`src/rtl/stick_sync_pkg.sv`:
```
// stick_sync_pkg: shared definitions for the stick sync/strobe generator.
//   state_t  - generator state encoding (IDLE / WAIT / RUN)
//   MODE_INT - frame requests come from the internal period counter
//   MODE_EXT - frame requests come from rising edges of the external sync
//   frame_w  - width of the frame timer and of the k*step+width arithmetic
package stick_sync_pkg;

  typedef enum logic [1:0] {
    IDLE = 2'd0,
    WAIT = 2'd1,
    RUN  = 2'd2
  } state_t;

  localparam logic MODE_INT = 1'b0;
  localparam logic MODE_EXT = 1'b1;

  // Wide enough for (CH_NUM-1)*step + width without overflow, assuming the
  // pulse-width field is no wider than the period/step field.
  function automatic int frame_w(input int cnt_w, input int ch_num);
    return cnt_w + $clog2(ch_num) + 1;
  endfunction

endpackage

```
`src/rtl/stick_sync_edge.sv`:
```
// stick_sync_edge: brings an asynchronous level into the clk domain through a
// 2-FF synchroniser, then flags its rising edge with a one-cycle pulse.
// Ports:
//   clk   - sampling clock
//   rst   - synchronous active-high reset, clears all flops
//   din   - asynchronous input level
//   pulse - high for exactly one cycle after each synchronised rising edge
module stick_sync_edge (
  input  logic clk,
  input  logic rst,
  input  logic din,
  output logic pulse
);

  logic meta;
  logic sync;
  logic sync_d;

  always_ff @(posedge clk) begin
    if (rst) begin
      meta   <= 1'b0;
      sync   <= 1'b0;
      sync_d <= 1'b0;
    end else begin
      meta   <= din;
      sync   <= meta;
      sync_d <= sync;
    end
  end

  // Only the settled stage is used for the edge compare; meta never leaves here.
  assign pulse = sync & ~sync_d;

endmodule

```
`src/rtl/stick_sync_gen.sv`:
```
// stick_sync_gen: multi-channel sync/strobe frame generator (sys_clk domain).
// A frame request comes from the internal period counter (i_mode=0) or from a
// rising edge of i_ext_sync (i_mode=1). A frame starts only while i_tx_rdy is
// high; within a frame channel k pulses for width cycles starting at k*step.
// Optional macro STICK_SYNC_INV_EN adds i_inv, a per-channel output polarity.
// Ports:
//   sys_clk, rst     - clock, synchronous active-high reset
//   i_enable         - low forces IDLE (pending and period counter cleared)
//   i_mode           - MODE_INT / MODE_EXT request source
//   i_ext_sync       - asynchronous external sync (rising edge = request)
//   i_period         - internal frame period in cycles, 0 = no requests
//   i_step, i_width  - channel offset and pulse width (width 0 acts as 1)
//   i_tx_rdy         - downstream ready
//   i_inv            - (STICK_SYNC_INV_EN only) per-channel output inversion
//   o_sync           - per-channel pulses, registered
//   o_frame_start    - one-cycle strobe on the first RUN cycle
//   o_busy           - high while in RUN
//   o_frame_cnt      - started frames, wraps
//   o_miss_cnt       - dropped requests, saturates
//   dbg_state        - current state_t encoding for observation
module stick_sync_gen
  import stick_sync_pkg::*;
#(
  parameter int CH_NUM = 4,
  parameter int CNT_W  = 24,
  parameter int WID_W  = 16,
  parameter int MISS_W = 8
) (
  input  logic              sys_clk,
  input  logic              rst,
  input  logic              i_enable,
  input  logic              i_mode,
  input  logic              i_ext_sync,
  input  logic [CNT_W-1:0]  i_period,
  input  logic [CNT_W-1:0]  i_step,
  input  logic [WID_W-1:0]  i_width,
  input  logic              i_tx_rdy,
`ifdef STICK_SYNC_INV_EN
  input  logic [CH_NUM-1:0] i_inv,
`endif
  output logic [CH_NUM-1:0] o_sync,
  output logic              o_frame_start,
  output logic              o_busy,
  output logic [15:0]       o_frame_cnt,
  output logic [MISS_W-1:0] o_miss_cnt,
  output logic [1:0]        dbg_state
);

  localparam int FW = frame_w(CNT_W, CH_NUM);

  // Handshake: a request is a one-cycle event with no back-pressure. It is
  // consumed into RUN on the next edge when i_tx_rdy is high in WAIT, held in
  // a single pending slot when i_tx_rdy is low, and otherwise dropped and
  // counted. i_tx_rdy is only looked at while in WAIT.
  state_t            state, state_n;
  logic              pending, pending_n;
  logic [CNT_W-1:0]  per_cnt, per_cnt_n;
  logic [FW-1:0]     t, t_n;
  logic [CNT_W-1:0]  step_sh, step_n;
  logic [WID_W-1:0]  wid_sh, wid_n;
  logic [WID_W-1:0]  w_eff;
  logic [FW-1:0]     last_t;
  logic              ext_pulse;
  logic              per_wrap;
  logic              req;
  logic              go_run;
  logic              miss;
  logic [CH_NUM-1:0] pulse_n;
  logic [CH_NUM-1:0] sync_n;

  stick_sync_edge u_edge (
    .clk   (sys_clk),
    .rst   (rst),
    .din   (i_ext_sync),
    .pulse (ext_pulse)
  );

  assign w_eff    = (i_width == '0) ? WID_W'(1) : i_width;
  assign last_t   = FW'(CH_NUM - 1) * FW'(step_sh) + FW'(wid_sh) - FW'(1);
  assign per_wrap = (state != IDLE) && (i_period != '0) &&
                    (per_cnt >= i_period - CNT_W'(1));
  assign req      = (state != IDLE) &&
                    ((i_mode == MODE_EXT) ? ext_pulse : per_wrap);

  always_comb begin
    per_cnt_n = per_cnt + CNT_W'(1);
    if (!i_enable || state == IDLE || i_period == '0 || per_wrap) begin
      per_cnt_n = '0;
    end
  end

  always_comb begin
    state_n   = state;
    pending_n = pending;
    t_n       = t;
    step_n    = step_sh;
    wid_n     = wid_sh;
    go_run    = 1'b0;
    miss      = 1'b0;
    if (!i_enable) begin
      // Disable wins over a coincident request: nothing is counted.
      state_n   = IDLE;
      pending_n = 1'b0;
    end else begin
      case (state)
        IDLE: state_n = WAIT;
        WAIT: begin
          miss = req & pending;
          if (i_tx_rdy && (pending || req)) begin
            go_run    = 1'b1;
            state_n   = RUN;
            pending_n = 1'b0;
            t_n       = '0;
            step_n    = i_step;
            wid_n     = w_eff;
          end else if (req) begin
            pending_n = 1'b1;
          end
        end
        RUN: begin
          miss = req;
          if (t == last_t) state_n = WAIT;
          else             t_n     = t + FW'(1);
        end
        default: state_n = IDLE;
      endcase
    end
  end

  // Outputs are registered, so pulses are decoded from next-cycle timer values.
  for (genvar k = 0; k < CH_NUM; k++) begin : g_ch
    logic [FW-1:0] off;
    assign off        = FW'(k) * FW'(step_n);
    assign pulse_n[k] = (state_n == RUN) && (t_n >= off) && (t_n < off + FW'(wid_n));
  end

`ifdef STICK_SYNC_INV_EN
  assign sync_n = pulse_n ^ i_inv;
`else
  assign sync_n = pulse_n;
`endif

  always_ff @(posedge sys_clk) begin
    if (rst) begin
      state   <= IDLE;
      pending <= 1'b0;
    end else begin
      state   <= state_n;
      pending <= pending_n;
    end
  end

  always_ff @(posedge sys_clk) begin
    if (rst) begin
      per_cnt       <= '0;
      t             <= '0;
      step_sh       <= '0;
      wid_sh        <= '0;
      o_sync        <= '0;
      o_frame_start <= 1'b0;
      o_busy        <= 1'b0;
      o_frame_cnt   <= '0;
      o_miss_cnt    <= '0;
    end else begin
      per_cnt       <= per_cnt_n;
      t             <= t_n;
      step_sh       <= step_n;
      wid_sh        <= wid_n;
      o_sync        <= sync_n;
      o_frame_start <= go_run;
      o_busy        <= (state_n == RUN);
      if (go_run) o_frame_cnt <= o_frame_cnt + 16'd1;
      if (miss && (o_miss_cnt != '1)) o_miss_cnt <= o_miss_cnt + MISS_W'(1);
    end
  end

  assign dbg_state = state;

endmodule

```
`config.mk`:
```
export PLATFORM = ihp-sg13g2
export DESIGN_NAME = stick_sync_gen
export DESIGN_NICKNAME = d
export VERILOG_FILES = /design/src/rtl/stick_sync_pkg.sv /design/src/rtl/stick_sync_edge.sv /design/src/rtl/stick_sync_gen.sv
export SDC_FILE = /design/constraint.sdc
export NUM_CORES = 1
export LEC_CHECK = 0
export BUFFER_PORTS_ARGS = -buffer_cell sg13g2_buf_2
export CAP_MARGIN = 20
export CELL_PAD_IN_SITES_DETAIL_PLACEMENT = 1
export CELL_PAD_IN_SITES_GLOBAL_PLACEMENT = 1
export CORE_ASPECT_RATIO = 0.75
export CORE_MARGIN = 20
export CORE_UTILIZATION = 42
export CTS_CLUSTER_DIAMETER = 40
export DETAILED_ROUTE_END_ITERATION = 12
export GPL_TIMING_DRIVEN = 0
export HOLD_SLACK_MARGIN = 0.05
export PLACE_DENSITY_LB_ADDON = 0.25
export SLEW_MARGIN = 5
export SYNTH_ARGS = -nofsm -noshare
export SYNTH_HDL_FRONTEND = slang
export SYNTH_SLANG_ARGS = --single-unit
```
`constraint.sdc`:
```
create_clock -name sys_clk -period 9.5 [get_ports sys_clk]
set_clock_uncertainty 0.1 [all_clocks]
set_input_delay 1.9 -clock sys_clk [delete_from_list [all_inputs] [get_ports sys_clk]]
set_output_delay 1.9 -clock sys_clk [all_outputs]
set_load 0.03 [all_outputs]
```
Yosys cells after proc, flatten, opt, wreduce, memory -nomap -nowiden:

Index checks and enable logic that the tools add are counted.

* output and inout port bits: 32
* register bits: 127
* input port bits: 70
* logic and storage cells: 94

* reduce and logical (&&, ||, !) cells: 27
* multiplexer cells: 23
* $lt $le $gt $ge: 9
* $add $sub $neg: 10
* equal/unequal tests: 5
* bitwise logic cells: 4
* multiply operators: 2

Operators with widths (count)
* two-way mux 27 bit: 3
* two-way mux 24 bit: 3
* two-way mux 16 bit: 4
* adder 26 x 16 -> 27 bit: 2
* one-hot mux 27 bit (2 select lines): 1
* multiplier 2 x 24 -> 26 bit, first input constant: 2
* adder 27 x 1 -> 27 bit, second input constant: 1
* == test 27 bit: 1
* >= comparator 27 x 1 -> 1 bit, second input constant: 1
* >= comparator 27 x 24 -> 1 bit: 1
* >= comparator 27 x 25 -> 1 bit: 1
* >= comparator 27 x 26 -> 1 bit: 1
* less-than comparator 27 x 16 -> 1 bit: 1
* less-than comparator 27 x 25 -> 1 bit: 1
* less-than comparator 27 x 26 -> 1 bit: 1
* less-than comparator 27 bit: 1
* subtractor 27 x 1 -> 27 bit, second input constant: 1
* adder 25 x 16 -> 26 bit: 1
* adder 24 x 16 -> 25 bit: 1
* adder 24 x 1 -> 24 bit, second input constant: 1
* >= comparator 24 bit: 1
* zero test 24 bit: 1
* nonzero test 24 bit: 1
* subtractor 24 x 1 -> 24 bit, second input constant: 1
* other kinds (19): 47

Longest topological paths before layout:

Gate-level depths: netlist of the first run.

* word-level depth: 14
* depth in mapped cells: 42
* depth with buffers taken out: 30

By module:

From an unflattened synthesis of the first run, not the netlist that was laid out.

* cells, all modules: 3347
* area, all modules: 37836.1 sq um

Modules (own cells, without submodules)
* stick_sync_gen: sequential area each 6025.6 sq um, instances 1, cells an instance 3339, area each 37638.3 sq um
* stick_sync_edge: sequential area each 147.0 sq um, instances 1, cells an instance 8, area each 197.8 sq um

Least setup slack after synthesis of the first run:

No wires, ideal clock.

* kind: input port to flip-flop
* from: in i_period[1]
* to: reg o_sync[3]
* arrival time: 6207 ps
* stages on the path: 38
* setup slack: 3071 ps
* required time: 9278 ps
* path buffers: 8
* library setup time: 122 ps
* cells stage by stage: buf_4 -> or4_1 -> buf_4 -> nor4_1 -> mux2_1 -> a221oi_1 -> nand2_1 -> or4_1 -> a21o_1 -> buf_2 -> a21oi_2 -> buf_8 -> mux2_1 -> buf_2 -> o21ai_1 -> a21o_1 -> buf_2 -> a221oi_1 -> [... 2 more ...] -> nor3_2 -> a21o_1 -> o21ai_1 -> o21ai_1 -> nand2b_1 -> a21oi_2 -> a21oi_2 -> nor3_2 -> and2_2 -> buf_8 -> nand4_1 -> buf_4 -> or2_1 -> xnor2_1 -> a221oi_1 -> nand3_1 -> a21o_1 -> a21oi_2

* word-level cells in the longest chain between the ends: 14
* elaborated cells between the ends (all ways): 28
* classes of those cells: add/sub: 2; mul: 1; order compare: 3; eq/ne: 1; mux: 13; reduce/logical: 8

RTL lines
* start: declaration: RTL line stick_sync_gen.sv:34 `input logic [CNT_W-1:0] i_period,`
* subtractor 24 x 1 -> 24 bit / nonzero test 24 bit (equally long branches): RTL line stick_sync_gen.sv:81, stick_sync_gen.sv:80
* >= comparator 24 bit / logical AND 1 bit (equally long branches): RTL line stick_sync_gen.sv:81, stick_sync_gen.sv:80
* logical AND 1 bit *: RTL line stick_sync_gen.sv:80 `assign per_wrap = (state != IDLE) && (i_period != '0) &&`
* two-way mux 1 bit *: RTL line stick_sync_gen.sv:83 `((i_mode == MODE_EXT) ? ext_pulse : per_wrap);`
* logical AND 1 bit *: RTL line stick_sync_gen.sv:82 `assign req = (state != IDLE) &&`
* logical OR 1 bit *: RTL line stick_sync_gen.sv:109 `if (i_tx_rdy && (pending || req)) begin`
* logical AND 1 bit *: RTL line stick_sync_gen.sv:109
* two-way mux 24 bit: RTL line stick_sync_gen.sv:109
* two-way mux 24 bit: RTL line stick_sync_gen.sv:105 `case (state)`
* two-way mux 24 bit: RTL line stick_sync_gen.sv:100 `if (!i_enable) begin`
* multiplier 2 x 24 -> 26 bit: RTL line stick_sync_gen.sv:133 `assign off = FW'(k) * FW'(step_n);`
* adder 26 x 16 -> 27 bit / >= comparator 27 x 26 -> 1 bit (equally long branches): RTL line stick_sync_gen.sv:134 `assign pulse_n[k] = (state_n == RUN) && (t_n >= off) && (t_n < off + FW'(wid_n));`
* less-than comparator 27 bit / logical AND 1 bit (equally long branches): RTL line stick_sync_gen.sv:134
* logical AND 1 bit *: RTL line stick_sync_gen.sv:134
* end signal: assignment: RTL line stick_sync_gen.sv:169 `o_sync <= sync_n;`
* end: declaration: RTL line stick_sync_gen.sv:41 `output logic [CH_NUM-1:0] o_sync,`

Mark *: on every way between the ends. The rest lies on a longest branch, timed or not.
A chain may end at the register's enable or synchronous reset.

Final worst setup path of the first run:

* from: in i_period[10]
* to: reg o_sync[3]

The elaborated chain is that of the path after synthesis.

==> qor.csv, run 1 <==
stage;metric;value;unit
status;status;finished, violations left;
status;failing checks;fanout limit;
die;Chip Width;388;µm
sta;Slew HR;0.800;
hold_path;Hold Crit Start;u_edge.meta;
drt;Pre-Repair DR Iteration Count;5;
final_layout;Antenna Cells;0;
cts;TritonCTS clock tree;done;
cts;clock latency on the worst-skew pair;0.32;ns
final_layout;end-of-flow core utilization;0.482;
final_layout;most frequent cells in the layout;nor2_1 (441), buf_1 (430), o21ai_1 (304);
drt;Via density;6.68;
placed_design;I/O Buffers;66;
pwr;worst vdd ir;2.97;mV
cts;Reg clk slew, reported paths;0.02;ns
setup_path;Worst setup startpoint;i_period[10];
cts;CTS Sinks;126;
placed_design;Placed Cells incl. Taps;3712;
setup_path;Critical-path top delay cell;a221oi_1;
drt;Metal4 WL;7160;µm
placed_design;Post-DP HPWL;105000;µm
final_layout;# nets final;3834;
sta;max-fanout violation count;1;
yosys;Distinct cells, synth;40;
sta;PnR worst setup slack;0.388;ns
setup_path;slowest stage delay, CP;0.29;ns
die;Starting Density;0.426;
sta;Final Max Tran Viols;0;
die;core area;89300;µm²
die;die height;301;µm
setup_path;CP required;9.60;ns
setup_path;critical path fanouts, max;8;
global_route;vias in the first global route;25700;
sta;RSZ-0062 raised after global routing;no;
setup_path;RR Startpoint;per_cnt[0];
yosys;cells after synthesis;3362;
yosys;top cell type by total area after synthesis;dfrbpq_1;
placed_design;worst slack, placed;-0.872;ns
drt;DRC violation count after routing;0;
sta;Total Neg Setup Slack;0;ns
setup_path;Setup crit start kind;input pin;
global_route;global-route wire length before repair;186000;µm
drt;Metal2 Wirelength;55200;µm
setup_path;Crit Path Category;input pin to register;
die;IO Count;102;
yosys;syn_area_per_cell;11.3;µm²
drt;Post-Route WL;125000;µm
drt;Routed Antenna Nets;0;
pwr;Leakage Power;2700;nW
pwr;Power Dens Cells;42.4;nW/µm²
setup_path;signal arrival time at the worst endpoint;9.21;ns
placed_design;Area after DPL;40800;µm²
yosys;post-synthesis sequential element count;126;
sta;Tmin final;9.11;ns
sta;Least-Margin Pin Slew;0.501;ns
global_route;grt total ovfl;0;
pwr;Final Power;1.82;mW
cts;CTS H-tree depth;5;
global_route;Total GRT Usage;0.137;
die;die area;117000;µm²
final_layout;fin cells;3764;
final_layout;post-route cell area;43000;µm²
cts;clock root buffer;buf_16;
final_layout;most common cell after layout, fill and taps aside;nor2_1;
yosys;largest cells by area after synthesis;dfrbpq_1 (16%), nor2_1 (8.4%), xnor2_1 (8.2%);
drt;Metal3 wire length;62100;µm
global_route;initial antenna violation count;0;
sta;endpoints failing setup;0;
drt;Starting DRT DRC Count;1710;
final_layout;FILL cells;6916;
final_layout;share of layout cells above drive strength 1;0.0885;
sta;FMAX;0.110;GHz
die;Site Rows;68;
setup_path;Critical Path End Type;register;
cts;CTS max path bufs;3;
final_layout;area delta synth->final;13.0;%
drt;DR vias;25100;
drt;WL/cell;33.2;µm
cts;Num CTS Buffers;49;
die;n_taps;0;
yosys;mapped cell area;38100;µm²
yosys;sequential cell area fraction in the yosys report;0.162;
sta;final hold vios;0;
sta;Final Hold Slack;0.162;ns
run;Max-cap violations;0;
yosys;Synth top area share;0.162;
sta;fin crit share;0.959;
global_route;largest net degree at the start of global routing;17;
yosys;yosys warns;1;
placed_design;gpl congestion;0.533;
hold_path;Hold Path Class;register to register;
metal layers:
metal   global-route usage  share of wire
Metal5             0.00114         0.0051
Metal2               0.285           0.44
Metal4              0.0137          0.057
Metal3               0.250           0.50
final timing paths:
check | slack, ns | cells past startpoint | endpoint
max | 0.39 | 45 | o_sync[3]
min | 0.16 | 1 | u_edge.sync
max reg2reg | 2.18 | 44 | o_sync[3]
min reg2reg | 0.16 | 1 | u_edge.sync
worst max-delay path: cells and delay by family:
kind / cells / cell delay, ns
AOI/OAI and AO/OA: 8 / 1.38
muxes: 1 / 0.21
and+or+nand+nor: 6 / 0.94
xor gates and xnor gates: 2 / 0.32
buffers and inverters: 28 / 4.46
cells in the mapped netlist:
| cell | instances |
|---|---|
| nand3_1 | 110 |
| buf_8 | 25 |
| a21o_1 | 101 |
| nor3_2 | 7 |
| xnor2_1 | 214 |
| and3_1 | 27 |
| and2_1 | 88 |
| nand2_1 | 278 |
| a221oi_1 | 108 |
| a22oi_1 | 81 |
| o21ai_1 | 304 |
| mux4_1 | 1 |
| or2_1 | 53 |
| buf_4 | 42 |
| inv_2 | 5 |
| nand3b_1 | 22 |
| nor2_1 | 441 |
| and4_1 | 19 |
| nor2_2 | 4 |
| nor4_2 | 10 |
| nor2b_1 | 74 |
| tiehi | 1 |
| nand2_2 | 7 |
| mux2_2 | 1 |
| a21oi_1 | 228 |
| buf_1 | 278 |
| xor2_1 | 50 |
| inv_1 | 147 |
| mux2_1 | 89 |
| a21oi_2 | 16 |
| and2_2 | 1 |
| nand4_1 | 45 |
| buf_16 | 1 |
| nand2b_1 | 75 |
| buf_2 | 87 |
| or4_1 | 16 |
| nor4_1 | 51 |
| or3_1 | 21 |
| dfrbpq_1 | 126 |
| nor3_1 | 108 |
kinds of logic after synthesis:
logic type             synth area share
buffers and inverters             0.128
AO/OA/AOI/OAI                     0.231
XOR/XNOR                          0.101
AND/OR/NAND/NOR                   0.334
other                          0.000191
flip-flops                        0.162
multiplexers                     0.0439
where the power goes:
group | switching [mW] | internal (mW) | total (mW)
logic | 0.0546 | 0.0252 | 0.0803
clock network | 0.274 | 0.747 | 1.02
registers | 0.000241 | 0.721 | 0.721
state kept, by name, indices dropped and copies added (netlist names):
name	flops
t	27
per_cnt	24
step_sh	24
o_frame_cnt	16
wid_sh	16
o_miss_cnt	8
o_sync	4
dbg_state	2
o_frame_start	1
pending	1
u_edge.meta	1
u_edge.sync	1
u_edge.sync_d	1
area by class of cell:
| cell class | instances | area, µm² | share of cell area |
|---|---|---|---|
| plain buffers | 433 | 4050 | 0.0941 |
| clock buffers | 49 | 2220 | 0.0516 |
| clock inverters | 2 | 10.9 | 0.000253 |
| inverters | 152 | 836 | 0.0194 |
| multi-input cells | 2650 | 27100 | 0.629 |
| flip-flops and latches | 126 | 6170 | 0.143 |
| tie cells | 126 | 914 | 0.0212 |
| repair buffers | 226 | 1770 | 0.0412 |
what timing repair did:
item | 4_1_cts | 5_1_grt
setup buffers | 0 | 1
hold buffers | 0 | 0
pin swaps | 0 | 1
resized for setup | 4 | 7
endpoints found under the setup margin | 7 | 7
Note: power is estimated with default switching activity, not from simulation.
==> inputs of run 2 (changes only) <==
--- a/config.mk
+++ b/config.mk
@@ -9,14 +9,13 @@
 export CAP_MARGIN = 20
 export CELL_PAD_IN_SITES_DETAIL_PLACEMENT = 1
 export CELL_PAD_IN_SITES_GLOBAL_PLACEMENT = 1
-export CORE_ASPECT_RATIO = 0.75
 export CORE_MARGIN = 20
 export CORE_UTILIZATION = 42
 export CTS_CLUSTER_DIAMETER = 40
 export DETAILED_ROUTE_END_ITERATION = 12
 export GPL_TIMING_DRIVEN = 0
 export HOLD_SLACK_MARGIN = 0.05
-export PLACE_DENSITY_LB_ADDON = 0.25
+export PLACE_DENSITY_LB_ADDON = 0.1
 export SLEW_MARGIN = 5
 export SYNTH_ARGS = -nofsm -noshare
 export SYNTH_HDL_FRONTEND = slang
==> run 2 against run 1 <==
The run still ends with fanout limit unresolved. Sequential cell count unchanged. Total power is 0.20% higher. Setup slack worse by 0.048 ns. Global-route usage down 0.16 points. Clock-buffer cell count unchanged. Cell area about the same. Combinational power fell by 1%. Final cell count stayed put. Critical path depth rose by 4. Non-clock buffer count did not move. Largest power group unchanged. Die area is 0.21% lower. Fmax fell by 0.52%.
==> qor.csv, run 2 (synthesized netlist as in run 1, its figures left out) <==
stage;metric;value;unit
placed_design;gpl congestion;0.543;
die;n_taps;0;
setup_path;crit path capture;o_sync[3];
pwr;worst vdd ir;1.85;mV
setup_path;CP required;9.58;ns
setup_path;critical path fanouts, max;8;
pwr;Leakage Power;2670;nW
cts;CTS H-tree depth;5;
setup_path;Crit Path Category;input pin to register;
die;Starting Density;0.429;
cts;CTS max path bufs;3;
drt;Pre-Repair DR Iteration Count;7;
final_layout;# nets final;3834;
drt;DRC violation count after routing;0;
die;IO Count;102;
final_layout;Antenna Cells;0;
global_route;largest net degree at the start of global routing;17;
drt;DR vias;24900;
drt;WL/cell;32.7;µm
sta;Least-Margin Pin Slew;0.526;ns
sta;PnR worst setup slack;0.340;ns
cts;TritonCTS clock tree;done;
setup_path;R2R Setup Slk;2.23;ns
cts;Reg clk slew, reported paths;0.02;ns
setup_path;Setup crit start kind;input pin;
final_layout;area delta synth->final;13.0;%
sta;RSZ-0062 raised after global routing;no;
final_layout;Reg with most FFs;t;
setup_path;RR Startpoint;per_cnt[0];
cts;clock root buffer;buf_16;
sta;endpoints failing setup;0;
sta;Slew HR;0.790;
die;die height;341;µm
sta;max-fanout violation count;1;
sta;FMAX;0.109;GHz
final_layout;FILL cells;6885;
cts;CTS Sinks;126;
final_layout;most frequent cells in the layout;nor2_1 (441), buf_1 (429), o21ai_1 (304);
setup_path;slowest stage delay, CP;0.33;ns
final_layout;area occupied by multi-input gates;27000;µm²
global_route;grt total ovfl;0;
sta;Final Max Tran Viols;0;
setup_path;Critical Path End Type;register;
setup_path;r2r worst-path depth;48;
die;Chip Width;341;µm
global_route;global-route wire length before repair;184000;µm
drt;Post-Route WL;123000;µm
placed_design;Post-DP HPWL;103000;µm
status;status;finished, violations left;
final_layout;share of layout cells above drive strength 1;0.0882;
setup_path;most used cell, CP;buf_2;
sta;final hold vios;0;
placed_design;worst slack, placed;-0.999;ns
drt;Via density;6.61;
run;Max-cap violations;0;
die;Site Rows;78;
final_layout;largest registers;t x27, per_cnt x24, step_sh x24;
drt;Starting DRT DRC Count;1582;
setup_path;Crit Reg-Reg Endpoint;o_sync[3];
cts;Num CTS Buffers;49;
final_layout;max reg flops;27;
sta;Tmin final;9.16;ns
setup_path;signal arrival time at the worst endpoint;9.24;ns
setup_path;Critical-path top delay cell;nor4_1;
die;die area;116000;µm²
final_layout;most common cell after layout, fill and taps aside;nor2_1;
die;core area;88700;µm²
placed_design;I/O Buffers;66;
setup_path;Worst setup startpoint;i_period[10];
sta;fin crit share;0.964;
hold_path;Hold Path Class;register to register;
cts;clock latency on the worst-skew pair;0.31;ns
final_layout;sequential cell area;6170;µm²
global_route;vias in the first global route;25300;
global_route;initial antenna violation count;0;
final_layout;end-of-flow core utilization;0.485;
pwr;Power Dens Cells;42.5;nW/µm²
status;failing checks;fanout limit;
drt;Routed Antenna Nets;0;
global_route;Total GRT Usage;0.135;
[run 2: cell count changes in the layout (fill, tap and decap cells not counted)]
cell     change
buf_2        +1
a21oi_2      -1
buf_1        -1
nor4_2       -1
a21oi_1      +1
nor4_1       +1
[run 2: cell type report]
type | instances | share of cell area
repair buffers | 226 | 0.0413
tie cells | 126 | 0.0212
multi-input cells | 2650 | 0.629
clock buffers | 49 | 0.0516
flip-flops and latches | 126 | 0.143
inverters | 152 | 0.0194
clock inverters | 2 | 0.000253
plain buffers | 433 | 0.0941
[run 2: worst min path at each step]
stage                start     endpoint  cells past startpoint
6_report       u_edge.meta  u_edge.sync                      1
5_1_grt        u_edge.meta  u_edge.sync                      1
4_1_cts        u_edge.meta  u_edge.sync                      1
3_5_place_dp   u_edge.meta  u_edge.sync                      1
3_3_place_gp   u_edge.meta  u_edge.sync                      1
2_1_floorplan  u_edge.meta  u_edge.sync                      1
[run 2: timing repair]
item,4_1_cts,5_1_grt
gates resized for setup,6,4
hold buffers,0,0
setup buffers,0,1
pin swaps,0,1
gates cloned,0,0
endpoints found under the setup margin,9,4
[run 2: power by group]
part	internal, mW	switching [mW]	total (mW)
sequential	0.721	0.000191	0.721
combinational	0.0252	0.0535	0.0791
clock	0.747	0.279	1.03
[run 2: stage by stage]
step           setup TNS, ns  cell area (µm²)  hold slack, ns  instances  total power [mW]
2_1_floorplan              0            39000           0.146       3487             0.773
3_3_place_gp               0            39600           0.150       3553             0.798
3_5_place_dp           -5.87            40800           0.158       3712             0.803
4_1_cts                    0            43000           0.164       3763              1.83
5_1_grt                    0            43000           0.177       3764              1.87
6_report                   0            43000           0.160       3764              1.83
[run 2: critical path: cells and delay by family]
family	cells	cell delay (ns)
AO/OA/AOI/OAI	10	1.34
XOR/XNOR	1	0.13
buffers and inverters	28	4.27
AND/OR/NAND/NOR	10	1.59
[run 2: layer usage]
layer / global-route usage / up-vias / wire length, µm
Metal3: 0.227 / 862 / 57900
Metal5: 0 / - / 112
Metal2: 0.312 / 11800 / 58400
Metal1: - / 12200 / -
Metal4: 0.00932 / 16 / 6830
==> inputs of run 3 (changes only) <==
--- a/config.mk
+++ b/config.mk
@@ -13,10 +13,10 @@
 export CORE_UTILIZATION = 42
 export CTS_CLUSTER_DIAMETER = 40
 export DETAILED_ROUTE_END_ITERATION = 12
-export GPL_TIMING_DRIVEN = 0
 export HOLD_SLACK_MARGIN = 0.05
 export PLACE_DENSITY_LB_ADDON = 0.1
 export SLEW_MARGIN = 5
 export SYNTH_ARGS = -nofsm -noshare
 export SYNTH_HDL_FRONTEND = slang
 export SYNTH_SLANG_ARGS = --single-unit
+export TNS_END_PERCENT = 10
==> run 3 against run 2 <==
The run still ends with fanout limit unresolved. Fmax is 16% higher. Wire length decreased by 10%. Combinational power fell by 7.6%. Clock-buffer cell count is the same. Critical path type unchanged.
==> qor.csv, run 3 (synthesized netlist as in run 1, its figures left out) <==
stage;metric;value;unit
status;status;finished, violations left;
status;failing checks;fanout limit;
global_route;GRT busiest layer;Metal2;
setup_path;R2R Setup Slk;2.77;ns
die;die area;116000;µm²
sta;final hold vios;0;
die;n_taps;0;
cts;clock root buffer;buf_16;
placed_design;I/O Buffers;101;
setup_path;critical path fanouts, max;8;
pwr;worst vdd ir;3.40;mV
sta;FMAX;0.126;GHz
final_layout;share of layout cells above drive strength 1;0.0591;
cts;CTS max path bufs;3;
pwr;Power Dens Cells;45.9;nW/µm²
setup_path;most used cell, CP;o21ai_1;
setup_path;Crit Path Category;input pin to register;
global_route;largest net degree at the start of global routing;17;
cts;CTS H-tree depth;5;
final_layout;FILL cells;6862;
drt;Post-Route WL;110000;µm
die;Site Rows;78;
setup_path;CP required;9.55;ns
global_route;GR Metal2 Demand/Resource;0.297;
drt;DR vias;23400;
setup_path;Worst setup startpoint;i_period[5];
final_layout;largest registers;t x27, per_cnt x24, step_sh x24;
cts;cts repair resizes;0;
die;Starting Density;0.429;
pwr;Leakage Power;2880;nW
final_layout;Reg with most FFs;t;
final_layout;Antenna Cells;0;
sta;RSZ-0062 raised after global routing;no;
setup_path;signal arrival time at the worst endpoint;7.97;ns
drt;Via density;6.86;
cts;# hold bufs at CTS;0;
setup_path;RR Startpoint;step_sh[5];
global_route;Total GRT Usage;0.121;
sta;Least-Margin Pin Slew;0.571;ns
global_route;global-route wire length before repair;167000;µm
placed_design;Post-DP HPWL;91600;µm
setup_path;Crit Reg-Reg Endpoint;o_sync[1];
final_layout;max reg flops;27;
global_route;Metal3 Use GR;0.195;
setup_path;Critical-path top delay cell;nor4_1;
setup_path;r2r worst-path depth;34;
global_route;Metal4 global-route usage;0.00337;
drt;WL/cell;32.4;µm
hold_path;worst hold stages;1;
setup_path;slowest stage delay, CP;0.46;ns
setup_path;Setup crit start kind;input pin;
cts;Reg clk slew, reported paths;0.02;ns
final_layout;area delta synth->final;3.77;%
hold_path;Hold Path Class;register to register;
final_layout;most common cell after layout, fill and taps aside;nor2_1;
drt;DRC violation count after routing;0;
hold_path;Hold Crit Start;u_edge.meta;
die;IO Count;102;
cts;clock latency on the worst-skew pair;0.31;ns
drt;Routed Antenna Nets;0;
sta;Total Neg Setup Slack;0;ns
hold_path;Worst Hold Path EP;u_edge.sync;
final_layout;fin cells;3403;
die;Chip Width;341;µm
cts;CTS Sinks;126;
final_layout;end-of-flow core utilization;0.445;
placed_design;gpl congestion;0.528;
sta;endpoints failing setup;0;
drt;Starting DRT DRC Count;1465;
cts;TritonCTS clock tree;done;
setup_path;Critical Path End Type;register;
global_route;vias in the first global route;23500;
sta;Slew HR;0.772;
cts;post-CTS setup buffers;0;
pwr;Final Power;1.81;mW
final_layout;most frequent cells in the layout;nor2_1 (441), o21ai_1 (304), nand2_1 (278);
placed_design;Area after DPL;37300;µm²
global_route;initial antenna violation count;0;
run;Max-cap violations;0;
die;die height;341;µm
sta;max-fanout violation count;1;
placed_design;Placed Cells incl. Taps;3352;
drt;Pre-Repair DR Iteration Count;5;
sta;Tmin final;7.92;ns
final_layout;post-route cell area;39500;µm²
die;core area;88700;µm²
final_layout;# nets final;3473;
sta;Final Max Tran Viols;0;
global_route;grt total ovfl;0;
cts;Num CTS Buffers;49;
sta;fin crit share;0.834;
## run 3: area by class of cell
cell class | instances | area [µm²] | share of cell area
sequential | 126 | 6170 | 0.156
clock buffer | 49 | 2220 | 0.0562
timing repair buffer | 298 | 2350 | 0.0593
inverter | 152 | 836 | 0.0212
tie | 126 | 914 | 0.0231
multi-input combinational | 2650 | 27000 | 0.684
clock inverter | 2 | 10.9 | 0.000275
## run 3: per-layer routing
metal / vias to the layer above / wire length (µm)
Metal5: - / 94
Metal4: 13 / 4520
Metal1: 11500 / -
Metal2: 11200 / 56300
Metal3: 674 / 49500
## run 3: worst max path at each step
stage	endpoint	slack (ns)	cells past startpoint
5_1_grt	o_sync[3]	1.17	35
3_5_place_dp	o_sync[3]	1.38	35
4_1_cts	o_sync[3]	1.73	35
6_report	o_sync[1]	1.58	33
2_1_floorplan	o_sync[3]	3.07	38
3_3_place_gp	o_sync[3]	1.60	35
## run 3: critical path, delay by kind of cell
kind	cells	cell delay (ns)
buffers and inverters	3	0.62
AO/OA/AOI/OAI	17	3.10
XOR/XNOR	1	0.08
AND/OR/NAND/NOR	11	1.91
multiplexers	1	0.33
## run 3: report_power, final
part | internal (mW) | switching [mW]
clock network | 0.747 | 0.271
registers | 0.721 | 0.000638
logic | 0.0231 | 0.0496
## run 3: stage by stage
step           hold slack (ns)  setup slack, ns
3_3_place_gp             0.154             1.60
5_1_grt                  0.173             1.17
6_report                 0.161             1.58
4_1_cts                  0.164             1.73
3_5_place_dp             0.157             1.38
2_1_floorplan            0.146             3.07
